## src/rtl/seq_div_8x4_if.sv

```systemverilog
// ============================================================================
//  Module      : seq_div_8x4_if
//  Description : Operand/result bundle for the 8-by-4 sequential divider.
//  Revision    : 1.0  initial release
// ============================================================================
`default_nettype none

interface seq_div_8x4_if;
  logic       start;
  logic [7:0] dividend;
  logic [3:0] divisor;
  logic [7:0] quotient;
  logic [3:0] remainder;
  logic       busy;
  logic       done;
  logic       div_by_zero;

  modport master (
    output start, dividend, divisor,
    input  quotient, remainder, busy, done, div_by_zero
  );

  modport slave (
    input  start, dividend, divisor,
    output quotient, remainder, busy, done, div_by_zero
  );
endinterface

`default_nettype wire

```

## src/rtl/seq_div_8x4.sv

```systemverilog
// ============================================================================
//  Module      : seq_div_8x4
//  Description : Restoring 8-bit / 4-bit unsigned divider, one quotient bit per
//                clock, MSB first. Define DIV_ZERO_CHECK_EN for an early exit
//                and flag on a zero divisor.
//  Revision    : 1.0  initial release
// ============================================================================
`default_nettype none

module seq_div_8x4 (
  input  logic          clk,
  input  logic          rst_n,
  seq_div_8x4_if.slave  bus
);

  typedef enum logic [1:0] {
    IDLE = 2'd0,
    CALC = 2'd1,
    DONE = 2'd2
  } state_t;

  state_t     state_q, state_d;
  logic [2:0] cnt_q, cnt_d;
  logic [7:0] dvd_q, dvd_d;
  logic [3:0] dvs_q, dvs_d;
  logic [3:0] part_q, part_d;
  logic [6:0] qacc_q, qacc_d;
  logic [7:0] quot_q, quot_d;
  logic [3:0] rem_q, rem_d;

  logic [4:0] trial;
  logic [3:0] diff;
  logic       qbit;
  logic [3:0] r_next;

`ifdef DIV_ZERO_CHECK_EN
  logic dbz_q, dbz_d;
`endif

  always_comb begin
    state_d = state_q;
    cnt_d   = cnt_q;
    dvd_d   = dvd_q;
    dvs_d   = dvs_q;
    part_d  = part_q;
    qacc_d  = qacc_q;
    quot_d  = quot_q;
    rem_d   = rem_q;
`ifdef DIV_ZERO_CHECK_EN
    dbz_d   = dbz_q;
`endif

    // Low 4 bits of the subtraction are exact whenever trial >= divisor.
    trial  = {part_q, dvd_q[7]};
    qbit   = (trial >= {1'b0, dvs_q});
    diff   = trial[3:0] - dvs_q;
    r_next = qbit ? diff : trial[3:0];

    case (state_q)
      IDLE, DONE: begin
        state_d = IDLE;
        if (bus.start) begin
          state_d = CALC;
          cnt_d   = 3'd0;
          part_d  = 4'd0;
          qacc_d  = 7'd0;
          dvd_d   = bus.dividend;
          dvs_d   = bus.divisor;
`ifdef DIV_ZERO_CHECK_EN
          dbz_d   = 1'b0;
          if (bus.divisor == 4'd0) begin
            state_d = DONE;
            quot_d  = 8'hFF;
            rem_d   = bus.dividend[3:0];
            dbz_d   = 1'b1;
          end
`endif
        end
      end
      CALC: begin
        part_d = r_next;
        dvd_d  = {dvd_q[6:0], 1'b0};
        qacc_d = {qacc_q[5:0], qbit};
        cnt_d  = cnt_q + 3'd1;
        if (cnt_q == 3'd7) begin
          state_d = DONE;
          quot_d  = {qacc_q, qbit};
          rem_d   = r_next;
        end
      end
      default: state_d = IDLE;
    endcase
  end

  always_ff @(posedge clk) begin
    if (!rst_n) begin
      state_q <= IDLE;
      cnt_q   <= 3'd0;
      dvd_q   <= 8'd0;
      dvs_q   <= 4'd0;
      part_q  <= 4'd0;
      qacc_q  <= 7'd0;
      quot_q  <= 8'd0;
      rem_q   <= 4'd0;
    end else begin
      state_q <= state_d;
      cnt_q   <= cnt_d;
      dvd_q   <= dvd_d;
      dvs_q   <= dvs_d;
      part_q  <= part_d;
      qacc_q  <= qacc_d;
      quot_q  <= quot_d;
      rem_q   <= rem_d;
    end
  end

`ifdef DIV_ZERO_CHECK_EN
  always_ff @(posedge clk) begin
    if (!rst_n) dbz_q <= 1'b0;
    else        dbz_q <= dbz_d;
  end
  assign bus.div_by_zero = dbz_q;
`else
  assign bus.div_by_zero = 1'b0;
`endif

  assign bus.quotient  = quot_q;
  assign bus.remainder = rem_q;
  assign bus.busy      = (state_q == CALC);
  assign bus.done      = (state_q == DONE);

endmodule

`default_nettype wire

```

## src/flat_wrapper.sv

```systemverilog
// flat-port wrapper written by rule: the top's interface ports become plain ports
module seq_div_8x4_flat 
  (clk, rst_n, bus_start, bus_dividend, bus_divisor, bus_quotient, bus_remainder, bus_busy, bus_done, bus_div_by_zero);
  seq_div_8x4_if bus_i ();
  input  logic clk;
  input  logic rst_n;
  input wire logic [$bits(bus_i.start)-1:0] bus_start;
  input wire logic [$bits(bus_i.dividend)-1:0] bus_dividend;
  input wire logic [$bits(bus_i.divisor)-1:0] bus_divisor;
  output wire logic [$bits(bus_i.quotient)-1:0] bus_quotient;
  output wire logic [$bits(bus_i.remainder)-1:0] bus_remainder;
  output wire logic [$bits(bus_i.busy)-1:0] bus_busy;
  output wire logic [$bits(bus_i.done)-1:0] bus_done;
  output wire logic [$bits(bus_i.div_by_zero)-1:0] bus_div_by_zero;
  assign bus_i.start = bus_start;
  assign bus_i.dividend = bus_dividend;
  assign bus_i.divisor = bus_divisor;
  assign bus_quotient = bus_i.quotient;
  assign bus_remainder = bus_i.remainder;
  assign bus_busy = bus_i.busy;
  assign bus_done = bus_i.done;
  assign bus_div_by_zero = bus_i.div_by_zero;
  seq_div_8x4 u_core (.clk(clk), .rst_n(rst_n), .bus(bus_i));
endmodule
```

## config.mk

```make
export PLATFORM = ihp-sg13g2
export DESIGN_NAME = seq_div_8x4_flat
export DESIGN_NICKNAME = d
export VERILOG_FILES = /design/src/rtl/seq_div_8x4_if.sv /design/src/rtl/seq_div_8x4.sv /design/src/flat_wrapper.sv
export SDC_FILE = /design/constraint.sdc
export NUM_CORES = 1
export LEC_CHECK = 0
export BUFFER_PORTS_ARGS = -buffer_cell sg13g2_buf_2
export CAP_MARGIN = 20
export CELL_PAD_IN_SITES_DETAIL_PLACEMENT = 0
export CELL_PAD_IN_SITES_GLOBAL_PLACEMENT = 2
export CORE_MARGIN = 17
export CORE_UTILIZATION = 42
export CTS_BUF_LIST = sg13g2_buf_8
export CTS_CLUSTER_DIAMETER = 150
export DETAILED_ROUTE_END_ITERATION = 7
export PLACE_DENSITY = 0.92
export REMOVE_ABC_BUFFERS = 1
export SYNTH_ARGS = -nofsm -noshare
export SYNTH_HDL_FRONTEND = slang
export SYNTH_SLANG_ARGS = --single-unit
```

## constraint.sdc

```tcl
create_clock -name clk -period 1.5 [get_ports clk]
set_input_delay 0.225 -clock clk [delete_from_list [all_inputs] [get_ports clk]]
set_output_delay 0.225 -clock clk [all_outputs]
set_load 0.005 [all_outputs]
```

## Word-level counts from Yosys, hierarchy flattened

Cells that the tools add are included.

| storage, ports and cells | value |
|---|---|
| bits in registers | 40 |
| logic and storage cells | 34 |

| operators by class | value |
|---|---|
| $add $sub $neg | 2 |
| order comparisons | 1 |
| eq/ne operators | 5 |
| muxes and demuxes | 12 |
| reductions and logical operators | 6 |

Operator list:

| cell | count |
|---|---|
| 8-bit one-hot mux with 2 select lines | 1 |
| 7-bit one-hot mux with 2 select lines | 1 |
| 4-bit 2-to-1 mux | 2 |
| 8-bit 2-to-1 mux | 1 |
| 4-bit one-hot mux with 2 select lines | 1 |
| 7-bit 2-to-1 mux | 1 |
| 3-bit one-hot mux with 2 select lines | 1 |
| 2-bit AND reduction | 3 |
| 5-bit by 4-bit >= comparator with 1-bit output | 1 |
| 2-bit one-hot mux with 2 select lines | 1 |
| 4-bit subtractor | 1 |
| 3-bit by 1-bit adder with 3-bit output (second input constant) | 1 |
| 3-bit == test (second input constant) | 1 |
| 3-bit 2-to-1 mux | 1 |
| 2-bit by 1-bit == test with 1-bit output (second input constant) | 1 |
| 2-bit == test (second input constant) | 1 |
| 2-bit logical NOT | 1 |
| 2-bit 2-to-1 mux | 1 |
| 2-bit by 1-bit inequality test with 1-bit output (second input constant) | 1 |
| 2-bit inequality test (second input constant) | 1 |
| 2-bit nonzero test | 1 |
| 2-bit OR reduction | 1 |
| 1-bit 2-to-1 mux | 1 |

## Logic depth before layout (Yosys ltp)

Gate-level depths: netlist of the first run.

| depth | value |
|---|---|
| depth after elaboration | 4 |
| depth in mapped cells | 7 |

## Worst setup path before layout of the first run

Ideal clock, no wire load.

| timing | value |
|---|---|
| path type | register to register |
| start point | register u_core.part_q[0] |
| end point | register u_core.part_q[0] |
| setup time | 0.133 ns |
| data arrival time | 0.882 ns |
| data required time | 1.367 ns |
| path slack | 0.485 ns |
| stages on the path, launching flop included | 6 |
| cell sequence | dfrbpq_1 > nand2b_2 > a221oi_1 > nor4_2 > or4_1 > nand4_1 |

| between the ends | value |
|---|---|
| cells in the longest elaborated chain, start to end | 3 |

RTL lines:

| what | RTL line | source |
|---|---|---|
| start, declared | seq_div_8x4.sv:26 | `logic [3:0] part_q, part_d;` |
| start signal, assigned | seq_div_8x4.sv:110 | `part_q <= part_d;` |
| 5-bit by 4-bit >= comparator with 1-bit output | seq_div_8x4.sv:55 | `qbit = (trial >= {1'b0, dvs_q});` |
| 4-bit 2-to-1 mux | seq_div_8x4.sv:57 | `r_next = qbit ? diff : trial[3:0];` |
| 4-bit one-hot mux with 2 select lines | seq_div_8x4.sv:59 | `case (state_q)` |

Every way passes these cells.
A chain may end at the register's enable or synchronous reset.

## Worst setup path after layout of the first run

Same ends and word-level chain as after synthesis.

==> results of run 1 <==
-- cell usage in the layout (no fill, tap or decap), types with 2 or more instances in the layout --
master | Yosys | final
sg13g2_a21o_1 | 2 | 2
sg13g2_a21oi_1 | 24 | 24
sg13g2_a221oi_1 | 3 | 3
sg13g2_a22oi_1 | 8 | 8
sg13g2_and4_1 | 3 | 3
sg13g2_buf_1 | 8 | 20
sg13g2_buf_2 | 6 | 29
sg13g2_buf_8 | 2 | 9
sg13g2_dfrbpq_1 | 40 | 40
sg13g2_inv_1 | 5 | 5
sg13g2_mux2_1 | 7 | 7
sg13g2_nand2_1 | 27 | 27
sg13g2_nand2b_1 | 6 | 6
sg13g2_nand2b_2 | 3 | 3
sg13g2_nand3_1 | 14 | 14
sg13g2_nand4_1 | 8 | 8
sg13g2_nor2_1 | 33 | 33
sg13g2_nor2b_1 | 4 | 4
sg13g2_nor3_1 | 16 | 16
sg13g2_o21ai_1 | 12 | 12
sg13g2_tiehi | 1 | 40
-- cells by family after synthesis --
group / count (synthesis) / synth area share [%]
AND/OR/NAND/NOR: 124 / 28.2
AO/OA/AOI/OAI: 49 / 12.3
flip-flops: 40 / 50.1
buffers and inverters: 22 / 5.05
multiplexers: 7 / 3.24
XOR/XNOR: 2 / 0.741
other: 2 / 0.371
-- layer usage --
metal | vias to the layer above | share of wire (%) | track usage (%)
Metal1 | 1015 | - | -
Metal2 | 822 | 53 | 15.2
Metal3 | 42 | 44 | 9.60
Metal4 | 2 | 2.9 | 0
Metal5 | - | 0.53 | 0
-- layout make-up --
type | instances | area (µm²) | area share, %
Sequential cell | 40 | 1960 | 42.1
Multi-Input combinational cell | 182 | 1740 | 37.4
Timing Repair Buffer | 49 | 408 | 8.76
Tie cell | 41 | 298 | 6.39
Clock buffer | 9 | 212 | 4.56
Inverter | 6 | 38.1 | 0.818
-- through the flow --
step,setup WS [ns],cell area [µm²],instances,hold slack [ns]
global route,0.124,4660,327,0.219
floorplan,0.224,4040,269,0.274
finish,0.243,4660,327,0.223
detailed placement,0.260,4450,318,0.291
global placement,0.279,4450,318,0.288
CTS,0.251,4660,327,0.214
-- power groups by stage --
stage          Clock (µW)  Sequential, µW  Combinational (µW)
2_1_floorplan           0            1520                 129
3_3_place_gp            0            1520                 186
3_5_place_dp            0            1520                 187
4_1_cts               736            1510                 188
5_1_grt               776            1510                 215
6_report              714            1510                 189
-- how the worst max path moves through the flow --
stage	startpoint	endpoint	slack, ns	cells past startpoint
2_1_floorplan	bus_start	u_core.cnt_q[1]	0.22	4
3_3_place_gp	u_core.part_q[0]	u_core.part_q[0]	0.28	5
3_5_place_dp	u_core.part_q[0]	u_core.part_q[0]	0.26	5
4_1_cts	u_core.part_q[0]	u_core.part_q[0]	0.25	5
5_1_grt	u_core.part_q[0]	u_core.part_q[0]	0.12	5
6_report	u_core.part_q[0]	u_core.part_q[0]	0.24	5
-- state kept, by name, indices dropped and copies added (netlist names) --
name                  flops
u_core.bus.quotient       8
u_core.state_q            2
u_core.dvd_q              8
u_core.cnt_q              3
u_core.part_q             4
u_core.dvs_q              4
u_core.qacc_q             7
u_core.bus.remainder      4
-- critical path: stages, from the launching register on --
cell,delay [ns]
sg13g2_dfrbpq_1,0.24
sg13g2_nand2b_2,0.15
sg13g2_a221oi_1,0.10
sg13g2_nor4_2,0.34
sg13g2_or4_1,0.18
sg13g2_nand4_1,0.11
==> results.txt, run 1 <==
The number of max-fanout violations in the final report came to 0. After legalization and detailed placement, the total HPWL measured 5.40 mm. The number of buffers inserted to repair setup after CTS is 0. The floorplan has 25 rows. The cell depth of the worst flop-to-flop path is 5.

For this configuration, the core starts out at a cell density of 43.2%. The critical path is of the flop to flop type. The share of the Yosys chip area taken by registers is 50.1%. The synthesized netlist cell count is 246. Of the cells placed in the final design, the portion with a size suffix greater than 1 is 13.8%. The ratio of routed vias to standard cells came out at 5.75. The via count of the first global-routing pass is 1962. The internal power consumption came out at 2000 µW. STA classifies the critical path startpoint as a flop. The total length of routed wires came out at 7.05 mm. The Metal4 routed wirelength came out at 206 µm. The count of buffers inserted at the top-level ports is 28. Dividing total power by cell area gives a power density of 518 mW/mm². Ranked by total cell area, the synthesized netlist is headed by sg13g2_dfrbpq_1 (50%), sg13g2_nor2_1 (6.1%), sg13g2_a21oi_1 (5.6%). The initial antenna violation count came to 0.

The maximum number of pins on one net before global-route repair is 9. The proportion of power drawn by combinational gates is 7.8%. The first routing iteration left 123 violations. The clock network latency to the later pin of the worst-skew pair came out at 0.17 ns. The worst-path maximum fanout came out at 7. The floorplan die area is 0.0170 mm².

The switching power summed over all nets is 411 µW. After synthesis the netlist holds a flip-flop and latch count of 40. The capture endpoint of the worst hold path is u_core.dvs_q[1]. The chip height is 131 µm. The post-cts sizing count came out at 0. The count of TritonRoute iterations in the first routing pass came out at 4. Setup violations remaining at the end of the flow were counted as 0. The final-layout setup total negative slack is 0 ns.

sg13g2_dfrbpq_1 is the most common cell in the netlist. The mean routed wirelength per cell came out at 21.6 µm. The CTS H-tree depth came out at 3. After clock tree synthesis, the flow added hold-fix buffers numbering 0.

The final core utilization came out at 51.4%. The number of nets still failing antenna checks after routing is 0. The global-route wire length before repair came out at 11.6 mm. During I/O placement, the number of pins put on the boundary was 30.

The TritonCTS sink count is 40. The sequential share of power is 62.6%. The final number of max-transition violations came out at 0. In this run the critical register-to-register path is captured at u_core.part_q[0]. The share of the cycle needed by the critical path after routing came out at 83.8%. The design draws 2410 µW.

The number of cells on the worst hold path is 3. By count the netlist is led by sg13g2_dfrbpq_1 (40), sg13g2_nor2_1 (33), sg13g2_nand2_1 (27). TritonCTS created 9 clock buffers. The worst endpoint required time is 1.53 ns. The final weighted congestion of routability-driven global placement is 0.483.

The worst path arrival time came out at 1.29 ns. The length of routed wiring on Metal2 came out at 3.72 mm. Setup repair after global routing left no endpoint under its margin. The die is 131 µm wide.

After clock tree synthesis, the clock-pin slew on the worst setup and hold paths is 0.03 ns. The transition time at the pin with the least slew margin is 0.336 ns. For flop-to-flop paths, the worst setup slack is 0.24 ns. The switching share of power came out at 17.0%. The total inserted antenna cells came out at 0.

The number of tapcells is 0. The worst relative slew slack is 86.6%. Among all flip-flop cells after synthesis, the most frequent one is sg13g2_dfrbpq_1.

The buffer depth of the longest clock path came out at 2. Clock tree synthesis selected as its root buffer the cell sg13g2_buf_8. The number of fillers in the final layout is 546. The worst register-to-register path begins at u_core.part_q[0]. The layout overhead on the synthesized area is 19.0%. The type of the worst min-delay path is primary input to flop. The final hold violation count came out at 0. The cell area after synthesis is 0.00392 mm². The element type at the critical path end is a flop. The post-route DRC violation count came out at 0. The number of nets at the end of the flow is 344.

The mean instance size in the synthesized netlist came out at 15.9 µm². For this run, the number of Yosys warnings is 1. The worst hold path startpoint is bus_divisor[1].

The leftover overflow at the end of global routing is 0. The time the worst path needs with I/O delays and setup came out at 1.26 ns. The proportion of netlist area held by the largest area contributor is 50.1%. The maximum clock frequency is 0.796 GHz. The cell type with the largest total area after synthesis is sg13g2_dfrbpq_1.

The number of library cell types mapped by synthesis is 35. The wire length on Metal3 is 3.08 mm. The number of vias in the routed layout came out at 1881. The total routing usage reported by global routing came out at 6.02%. TritonCTS built the clock tree. The share of total power dissipated in the clock network is 29.6%.

The region available for standard cell placement spans 0.00907 mm². The leakage power summed over all cells came out at 0.291 µW. For the final database, setup skew stands at 0.00186 ns. The run finished with clean final reports. The count of max-cap constraint violations came out at 0. VDD sags by at most 4.73 mV.
(Power assumes the default switching activity.)
==> inputs of run 2 (changes only) <==
--- a/config.mk
+++ b/config.mk
@@ -10,11 +10,11 @@
 export CELL_PAD_IN_SITES_DETAIL_PLACEMENT = 0
 export CELL_PAD_IN_SITES_GLOBAL_PLACEMENT = 2
 export CORE_MARGIN = 17
-export CORE_UTILIZATION = 42
+export CORE_UTILIZATION = 35
 export CTS_BUF_LIST = sg13g2_buf_8
 export CTS_CLUSTER_DIAMETER = 150
 export DETAILED_ROUTE_END_ITERATION = 7
-export PLACE_DENSITY = 0.92
+export PLACE_DENSITY = 0.81
 export REMOVE_ABC_BUFFERS = 1
 export SYNTH_ARGS = -nofsm -noshare
 export SYNTH_HDL_FRONTEND = slang
==> constraint.sdc (replaced) <==
create_clock -name clk -period 1 [get_ports clk]
set_input_delay 0.15 -clock clk [delete_from_list [all_inputs] [get_ports clk]]
set_output_delay 0.15 -clock clk [all_outputs]
set_load 0.005 [all_outputs]
==> results.txt, run 2 (synthesized netlist as in run 1, its figures left out) <==
The maximum number of pins on one net before global-route repair came to 9 (unchanged). The CTS H-tree depth is 3 (unchanged). In this run the worst setup path terminates at u_core.bus.remainder[0]. The leakage power summed over all cells is 0.353 µW (+21%). The total inserted antenna cells was 0 (unchanged). Relative to the synthesized area, the layout overhead comes to 38.5%. The ratio of routed vias to standard cells was 5.40 (-6.1%). The peak ir drop on the vdd network was 7.86 mV (+66%). The cell depth of the worst flop-to-flop path came out at 6 (+1). The tree is rooted in a sg13g2_buf_8. The library cell used most frequently in the layout, excluding fill and tap cells, is sg13g2_buf_1. The number of vias in the routed layout came out at 2107 (+12%). The TritonCTS sink count is 40 (unchanged). The worst relative slew slack came out at 91.7% (+5.1 points). The global-route wire length before repair was 13.2 mm (+14%). The time the worst path needs with I/O delays and setup is 1.05 ns (-0.211 ns). The share of the cycle needed by the critical path after routing was 105% (+21 points). STA classifies the critical path startpoint as a flop. The via count of the first global-routing pass is 2177 (+11%). The floorplan die width was 140 µm (+7.1%). The area of the core is 0.0107 mm² (+18%). The clock network latency to the later pin of the worst-skew pair is 0.17 ns (about the same). The worst hold path belongs to the class primary input to flop. Tracing the worst setup path back leads to its startpoint at u_core.dvd_q[7]. In this run the critical register-to-register path is launched from u_core.dvd_q[7]. The initial antenna violation count is 0 (unchanged). The critical path in this run is classified as flop to flop. The power density relative to cell area came out at 691 mW/mm² (+33%). The count of buffers inserted at the top-level ports came to 28 (unchanged). The register area is 0.00197 mm² (+0.56%).

The row count is 27 (+8.0%). The buffer depth of the longest clock path is 2 (unchanged). In this run the critical register-to-register path is captured at u_core.bus.remainder[0]. The number of fillers in the final layout is 664 (+22%). The final-report setup violation count is 10 (+10). The fraction of layout instances using a drive strength above 1 is 24.1% (+10 points). The mean routed wirelength per cell came to 21.0 µm (-2.5%). The initial core utilization was 36.5% (-6.7 points). The count of routing violations after the opening detailed-route iteration is 129 (+4.9%). The floorplan die area is 0.0195 mm² (+15%). The count of TritonRoute iterations in the first routing pass is 4 (unchanged). The final weighted congestion of routability-driven global placement was 0.476 (-1.4%). The total placed cells including tap cells is 364 (+14%). The total routing usage reported by global routing is 6.00% (-0.020 points). The count of max-cap constraint violations was 0 (unchanged). The worst path arrival time is 1.08 ns (-0.21 ns). The run finished, with violations left.

The clock transition at the register clock pins on the worst setup and hold paths after CTS was 0.03 ns (about the same). The total length of routed wires is 8.20 mm (+16%). TritonCTS built the clock tree.

The worst-path maximum fanout is 5 (-2). The worst hold slack across all endpoints is 0.149 ns (-0.0740 ns). The transition time at the pin with the least slew margin is 0.209 ns (-0.127 ns). The final HPWL from detailed placement came out at 6.16 mm (+14%).

The number of nets at the end of the flow is 407 (+18%). Setup repair after global routing could not meet its margin everywhere. The number of tapcells came out at 0 (unchanged).

The maximum clock frequency came out at 0.956 GHz (+20%). The chip height is 140 µm (+7.1%). The final number of max-transition violations is 0 (unchanged).

The final worst setup slack is -0.0465 ns (-0.289 ns). The worst endpoint required time was 1.03 ns (-0.50 ns). The post-route DRC violation count came out at 0 (unchanged).

The slack of the worst reg-to-reg path came out at -0.05 ns (-0.29 ns). The hold-fix buffer count after cts was 0 (unchanged). The power after layout is 3750 µW (+55%). The final hold violation count came to 0 (unchanged). The final instance count without filler cells is 390 (+19%). The number of nets still failing antenna checks after routing was 0 (unchanged). The multi-input gate area in the final layout is 0.00185 mm² (+6.0%). The number of cells on the worst hold path came out at 3 (unchanged). The worst clock skew on the final layout is 0.00149 ns (-0.000375 ns). The number of max-fanout violations in the final report came out at 0 (unchanged). The boundary pin count was 30 (unchanged). The leftover overflow at the end of global routing came to 0 (unchanged). The final reports fail on setup timing.

The element type at the critical path end is a flop. The number of buffers inserted during clock tree synthesis is 9 (unchanged). In the layout the commonest cells are sg13g2_buf_1 (61), sg13g2_tiehi (40), sg13g2_buf_2 (39), sg13g2_dfrbpq_1 (34), sg13g2_nor2_1 (32).
==> run 2: what timing repair did <==
action                     in CTS  in global routing
setup buffers                  14                  4
setup endpoints to repair      18                 32
pin swaps                      18                 13
hold endpoints to repair        0                  0
resized for setup              19                 25
==> run 2: worst max-delay path, stage by stage, from the launching register on <==
cell             delay [ns]
sg13g2_dfrbpq_1        0.17
sg13g2_nand2b_2        0.14
sg13g2_a221oi_1        0.21
sg13g2_nor4_2          0.10
sg13g2_buf_2           0.10
sg13g2_o21ai_1         0.09
sg13g2_nand4_1         0.10
==> run 2: per-layer routing <==
metal | GRT usage (%) | up-vias | routed length [µm]
Metal4 | 0.0955 | 0 | 335
Metal2 | 15.3 | 905 | 4430
Metal3 | 9.29 | 55 | 3430
Metal5 | 0 | - | 0
Metal1 | - | 1147 | -
==> run 2: worst min path at each step <==
stage,from,to,slack [ns]
floorplan,rst_n,u_core.bus.remainder[2],0.24
global placement,u_core.bus.quotient[5],u_core.bus.quotient[5],0.29
detailed placement,u_core.bus.quotient[7],u_core.bus.quotient[7],0.29
CTS,bus_divisor[1],u_core.dvs_q[1],0.14
global route,bus_divisor[3],u_core.dvs_q[3],0.15
finish,bus_divisor[1],u_core.dvs_q[1],0.15
==> run 2: area by class of cell <==
cell class / count / share of cell area [%]
clock buffers: 9 / 3.91
inverters: 6 / 0.703
multi-input cells: 182 / 34.1
flip-flops and latches: 40 / 36.3
tie cells: 41 / 5.49
repair buffers: 112 / 19.5
==> run 2: per-stage QoR <==
step                setup TNS (ns)  area, µm²  utilization [%]  worst slack [ns]
floorplan                    -4.69       4040                -            -0.248
global placement            -0.442       4860             45.3           -0.0709
detailed placement          -0.882       4860             45.3           -0.0834
CTS                         -0.256       5250             49.0           -0.0550
global route                 -1.25       5420             50.5            -0.155
finish                      -0.234       5420             50.5           -0.0465
==> run 2: report_power, final <==
group | internal [µW] | switching (µW) | total (µW)
Combinational | 197 | 224 | 421
Sequential | 2240 | 21.5 | 2260
Clock | 659 | 405 | 1060
==> inputs of run 3 (changes only) <==
--- a/config.mk
+++ b/config.mk
@@ -5,12 +5,13 @@
 export SDC_FILE = /design/constraint.sdc
 export NUM_CORES = 1
 export LEC_CHECK = 0
+export ABC_AREA = 1
 export BUFFER_PORTS_ARGS = -buffer_cell sg13g2_buf_2
 export CAP_MARGIN = 20
 export CELL_PAD_IN_SITES_DETAIL_PLACEMENT = 0
 export CELL_PAD_IN_SITES_GLOBAL_PLACEMENT = 2
 export CORE_MARGIN = 17
-export CORE_UTILIZATION = 35
+export CORE_UTILIZATION = 34
 export CTS_BUF_LIST = sg13g2_buf_8
 export CTS_CLUSTER_DIAMETER = 150
 export DETAILED_ROUTE_END_ITERATION = 7
==> results.txt, run 3 <==
The CTS H-tree depth came out at 3 (unchanged). In this run the worst setup path begins at u_core.dvs_q[0]. The floorplan die area is 0.0178 mm² (-8.6%). The number of buffers inserted during clock tree synthesis came to 9 (unchanged). The critical path's largest stage delay came out at 0.18 ns (-0.03 ns). The via count of the first global-routing pass is 1668 (-23%). The final core utilization came out at 47.4% (-3.2 points).

The setup slack at placement came out at -0.0404 ns (+0.0429 ns). The maximum clock frequency came out at 0.986 GHz (+3.2%). The worst relative slew slack is 92.7% (+0.99 points). The transition time at the pin with the least slew margin came out at 0.184 ns (-0.0249 ns). In this run the worst hold path is classified as primary input to flop. The initial antenna violation count is 0 (unchanged). The worst reg2reg path startpoint is u_core.dvs_q[0].

The number of tapcells is 0 (unchanged). The worst hold path begins at bus_dividend[0]. The library cell used most frequently in the layout, excluding fill and tap cells, is sg13g2_tiehi.

The global routing usage on Metal4 came to 0% (-0.095 points). Leaving out fill and tap cells, the most frequent cells in the layout are sg13g2_tiehi (40), sg13g2_dfrbpq_1 (36), sg13g2_buf_2 (33), sg13g2_buf_1 (30), sg13g2_o21ai_1 (27). The cell that appears most often on the critical path is sg13g2_nand2_2. The final worst setup slack came to -0.0140 ns (+0.0324 ns). The worst clock skew on the final layout is 0.00233 ns (+0.000842 ns). The row count came out at 25 (-7.4%). The count of buffers inserted at the top-level ports came out at 28 (unchanged).

The number of max-fanout violations in the final report came out at 0 (unchanged). The global-route wire length before repair came to 9.89 mm (-25%). The global routing usage on Metal3 was 8.50% (-0.79 points).

The worst hold slack across all endpoints came to 0.178 ns (+0.0285 ns). The buffer depth of the longest clock path came out at 2 (unchanged). The number of vias in the routed layout is 1565 (-26%). The cell area after synthesis is 0.00337 mm² (-14%). The initial core utilization was 36.1% (-0.40 points). The cell sitting at the root of the clock tree is a sg13g2_buf_8.

The layer flagged by global routing as most heavily used is Metal2. The final number of max-transition violations came to 0 (unchanged). The total routing usage reported by global routing is 5.08% (-0.91 points).

TritonCTS built the clock tree. The proportion of netlist area held by the largest area contributor is 58.1% (+8.1 points). The final hold violation count is 0 (unchanged). The final weighted congestion of routability-driven global placement is 0.464 (-2.6%). The total placed cells including tap cells is 294 (-19%).

The post-route DRC violation count is 0 (unchanged). The mean routed wirelength per cell came out at 20.1 µm (-4.6%). The total length of routed wires came to 6.22 mm (-24%).

The hold-fix buffer count after cts came out at 0 (unchanged). The fraction of the yosys area taken by sequential cells came out at 58.1% (+8.1 points). The buffer and inverter count on the worst path came out at 2 (+1).

The total inserted antenna cells came out at 0 (unchanged). Grouping stages by cell kind, the critical path spends the most delay in simple AND/OR/NAND/NOR gates. The ratio of routed vias to standard cells is 5.05 (-6.6%). The worst-path maximum fanout came to 6 (+1). The synthesized netlist cell count came out at 205 (-17%). The synthesized design spends more area on one cell type than any other, namely sg13g2_dfrbpq_1. The chip height came out at 134 µm (-4.4%). The checks that failed: setup timing.

By area the synthesized netlist is led by sg13g2_dfrbpq_1 (58%), sg13g2_o21ai_1 (7.3%), sg13g2_nand3_1 (4.6%). The maximum number of pins on one net before global-route repair is 9 (unchanged). The mean instance size in the synthesized netlist came out at 16.5 µm² (+3.4%). The worst setup path is captured at a flop. The number of synthesized register bits came out at 40 (unchanged). The power density relative to cell area came out at 841 mW/mm² (+22%). The boundary pin count is 30 (unchanged). The floorplan die width was 134 µm (-4.4%). The clock network latency to the later pin of the worst-skew pair came out at 0.17 ns (about the same). The final-report setup violation count came out at 5 (-5). The area of the core came out at 0.00934 mm² (-13%).

The peak ir drop on the vdd network was 7.66 mV (-2.5%). The time the worst path needs with I/O delays and setup is 1.01 ns (-0.0324 ns). The leakage power summed over all cells is 0.324 µW (-8.3%).

The TritonCTS sink count came out at 40 (unchanged). The number of nets at the end of the flow was 327 (-20%). The final HPWL from detailed placement was 4.79 mm (-22%). The number of nets still failing antenna checks after routing is 0 (unchanged). The worst path arrival time is 1.06 ns (-0.02 ns). The worst endpoint required time came out at 1.05 ns (+0.02 ns).

The category of the critical setup timing path is flop to flop. The signal on the critical path passes through inv_2 > nor2_2 > o21ai_1 > nand2_1 > nand2_2 > nand2_2 > nand2_2 > inv_2 > nand2b_1 > nand3_1 > a21oi_1. The layout overhead on the synthesized area is 31.3%. The total of warnings raised by yosys is 1 (unchanged).

The Metal2 usage in global routing came out at 12.2% (-3.1 points). The number of library cell types mapped by synthesis is 22 (-37%). The share of the cycle needed by the critical path after routing came out at 101% (-3.2 points). The fraction of layout instances using a drive strength above 1 is 22.6% (-1.5 points). The clock transition at the register clock pins on the worst setup and hold paths after CTS came out at 0.03 ns (about the same).

The most used flip-flop cell after synthesis is sg13g2_dfrbpq_1. The count of max-cap constraint violations is 0 (unchanged). The slowest stage of the critical path is the sg13g2_dfrbpq_2 cell. The run finished, with violations left. The most repeated cell in the gate-level netlist after synthesis is sg13g2_dfrbpq_1. The final instance count without filler cells is 310 (-21%). The type of origin of the critical path is a flop.

The count of TritonRoute iterations in the first routing pass is 4 (unchanged). Setup repair after global routing could not meet its margin everywhere. After synthesis, the most frequently instantiated cells are sg13g2_dfrbpq_1 (40), sg13g2_o21ai_1 (27), sg13g2_nand2_1 (18), sg13g2_nor2_1 (18). The power after layout came to 3720 µW (-0.60%). The leftover overflow at the end of global routing was 0 (unchanged). The count of routing violations after the opening detailed-route iteration is 52 (-60%).
-- run 3: changes by cell type after synthesis, moves of 7 or more --
cell            delta
sg13g2_nor2_1     -15
sg13g2_o21ai_1    +15
sg13g2_inv_1      +12
sg13g2_a21oi_1     -9
sg13g2_nand2_1     -9
sg13g2_nand4_1     -8
sg13g2_mux2_1      -7
-- run 3: worst reg2reg max path, stage delays in order, from the launching register on --
cell             delay [ns]
sg13g2_dfrbpq_2        0.18
sg13g2_inv_2           0.04
sg13g2_nor2_2          0.04
sg13g2_o21ai_1         0.11
sg13g2_nand2_1         0.08
sg13g2_nand2_2         0.05
sg13g2_nand2_2         0.06
sg13g2_nand2_2         0.08
sg13g2_inv_2           0.05
sg13g2_nand2b_1        0.05
sg13g2_nand3_1         0.08
sg13g2_a21oi_1         0.07
-- run 3: stage by stage --
step	area, µm²	setup TNS (ns)
final	4430	-0.0445
after global routing	4430	-1.06
after CTS	4350	-0.0468
after detailed placement	4090	-0.229
after global placement	4090	-0.0192
after floorplan	3580	-3.28
-- run 3: logic make-up (layout without fill, tap and decap cells) --
family | count (synthesis) | after routing | synth area share, %
other cells | 2 | 41 | 0.430
compound gates | 51 | 51 | 14.3
xor+xnor | 5 | 5 | 2.15
simple gates | 77 | 77 | 19.4
flops | 40 | 40 | 58.1
buf+inv | 30 | 96 | 5.65
-- run 3: report_power, final --
| group | switching, µW | internal [µW] |
|---|---|---|
| sequential | 25.3 | 2260 |
| clock | 403 | 659 |
| combinational | 229 | 152 |
-- run 3: layout make-up --
cell class              count  area, µm²
multi-input cells         133       1220
flip-flops and latches     40       1970
fillers                   586       4920
tie cells                  41        298
clock buffers               9        212
inverters                  20        134
repair buffers             67        593
-- run 3: what timing repair did --
item	CTS	global route
endpoints found under the setup margin	14	33
pin swaps	3	5
setup buffers	3	4
gates resized for setup	10	13
-- run 3: path summary, 6_finish.rpt --
kind / endpoint / slack [ns] / cells after the start
worst max-delay path: u_core.part_q[1] / -0.01 / 11
worst min-delay path: u_core.dvd_q[0] / 0.18 / 3
worst max register to register: u_core.part_q[1] / -0.01 / 11
worst min register to register: u_core.bus.quotient[4] / 0.29 / 2
-- run 3: per-layer routing --
metal / vias to the layer above / wire, µm
Metal4: 0 / 23
Metal2: 670 / 3440
Metal1: 891 / -
Metal3: 4 / 2750
Metal5: - / 0
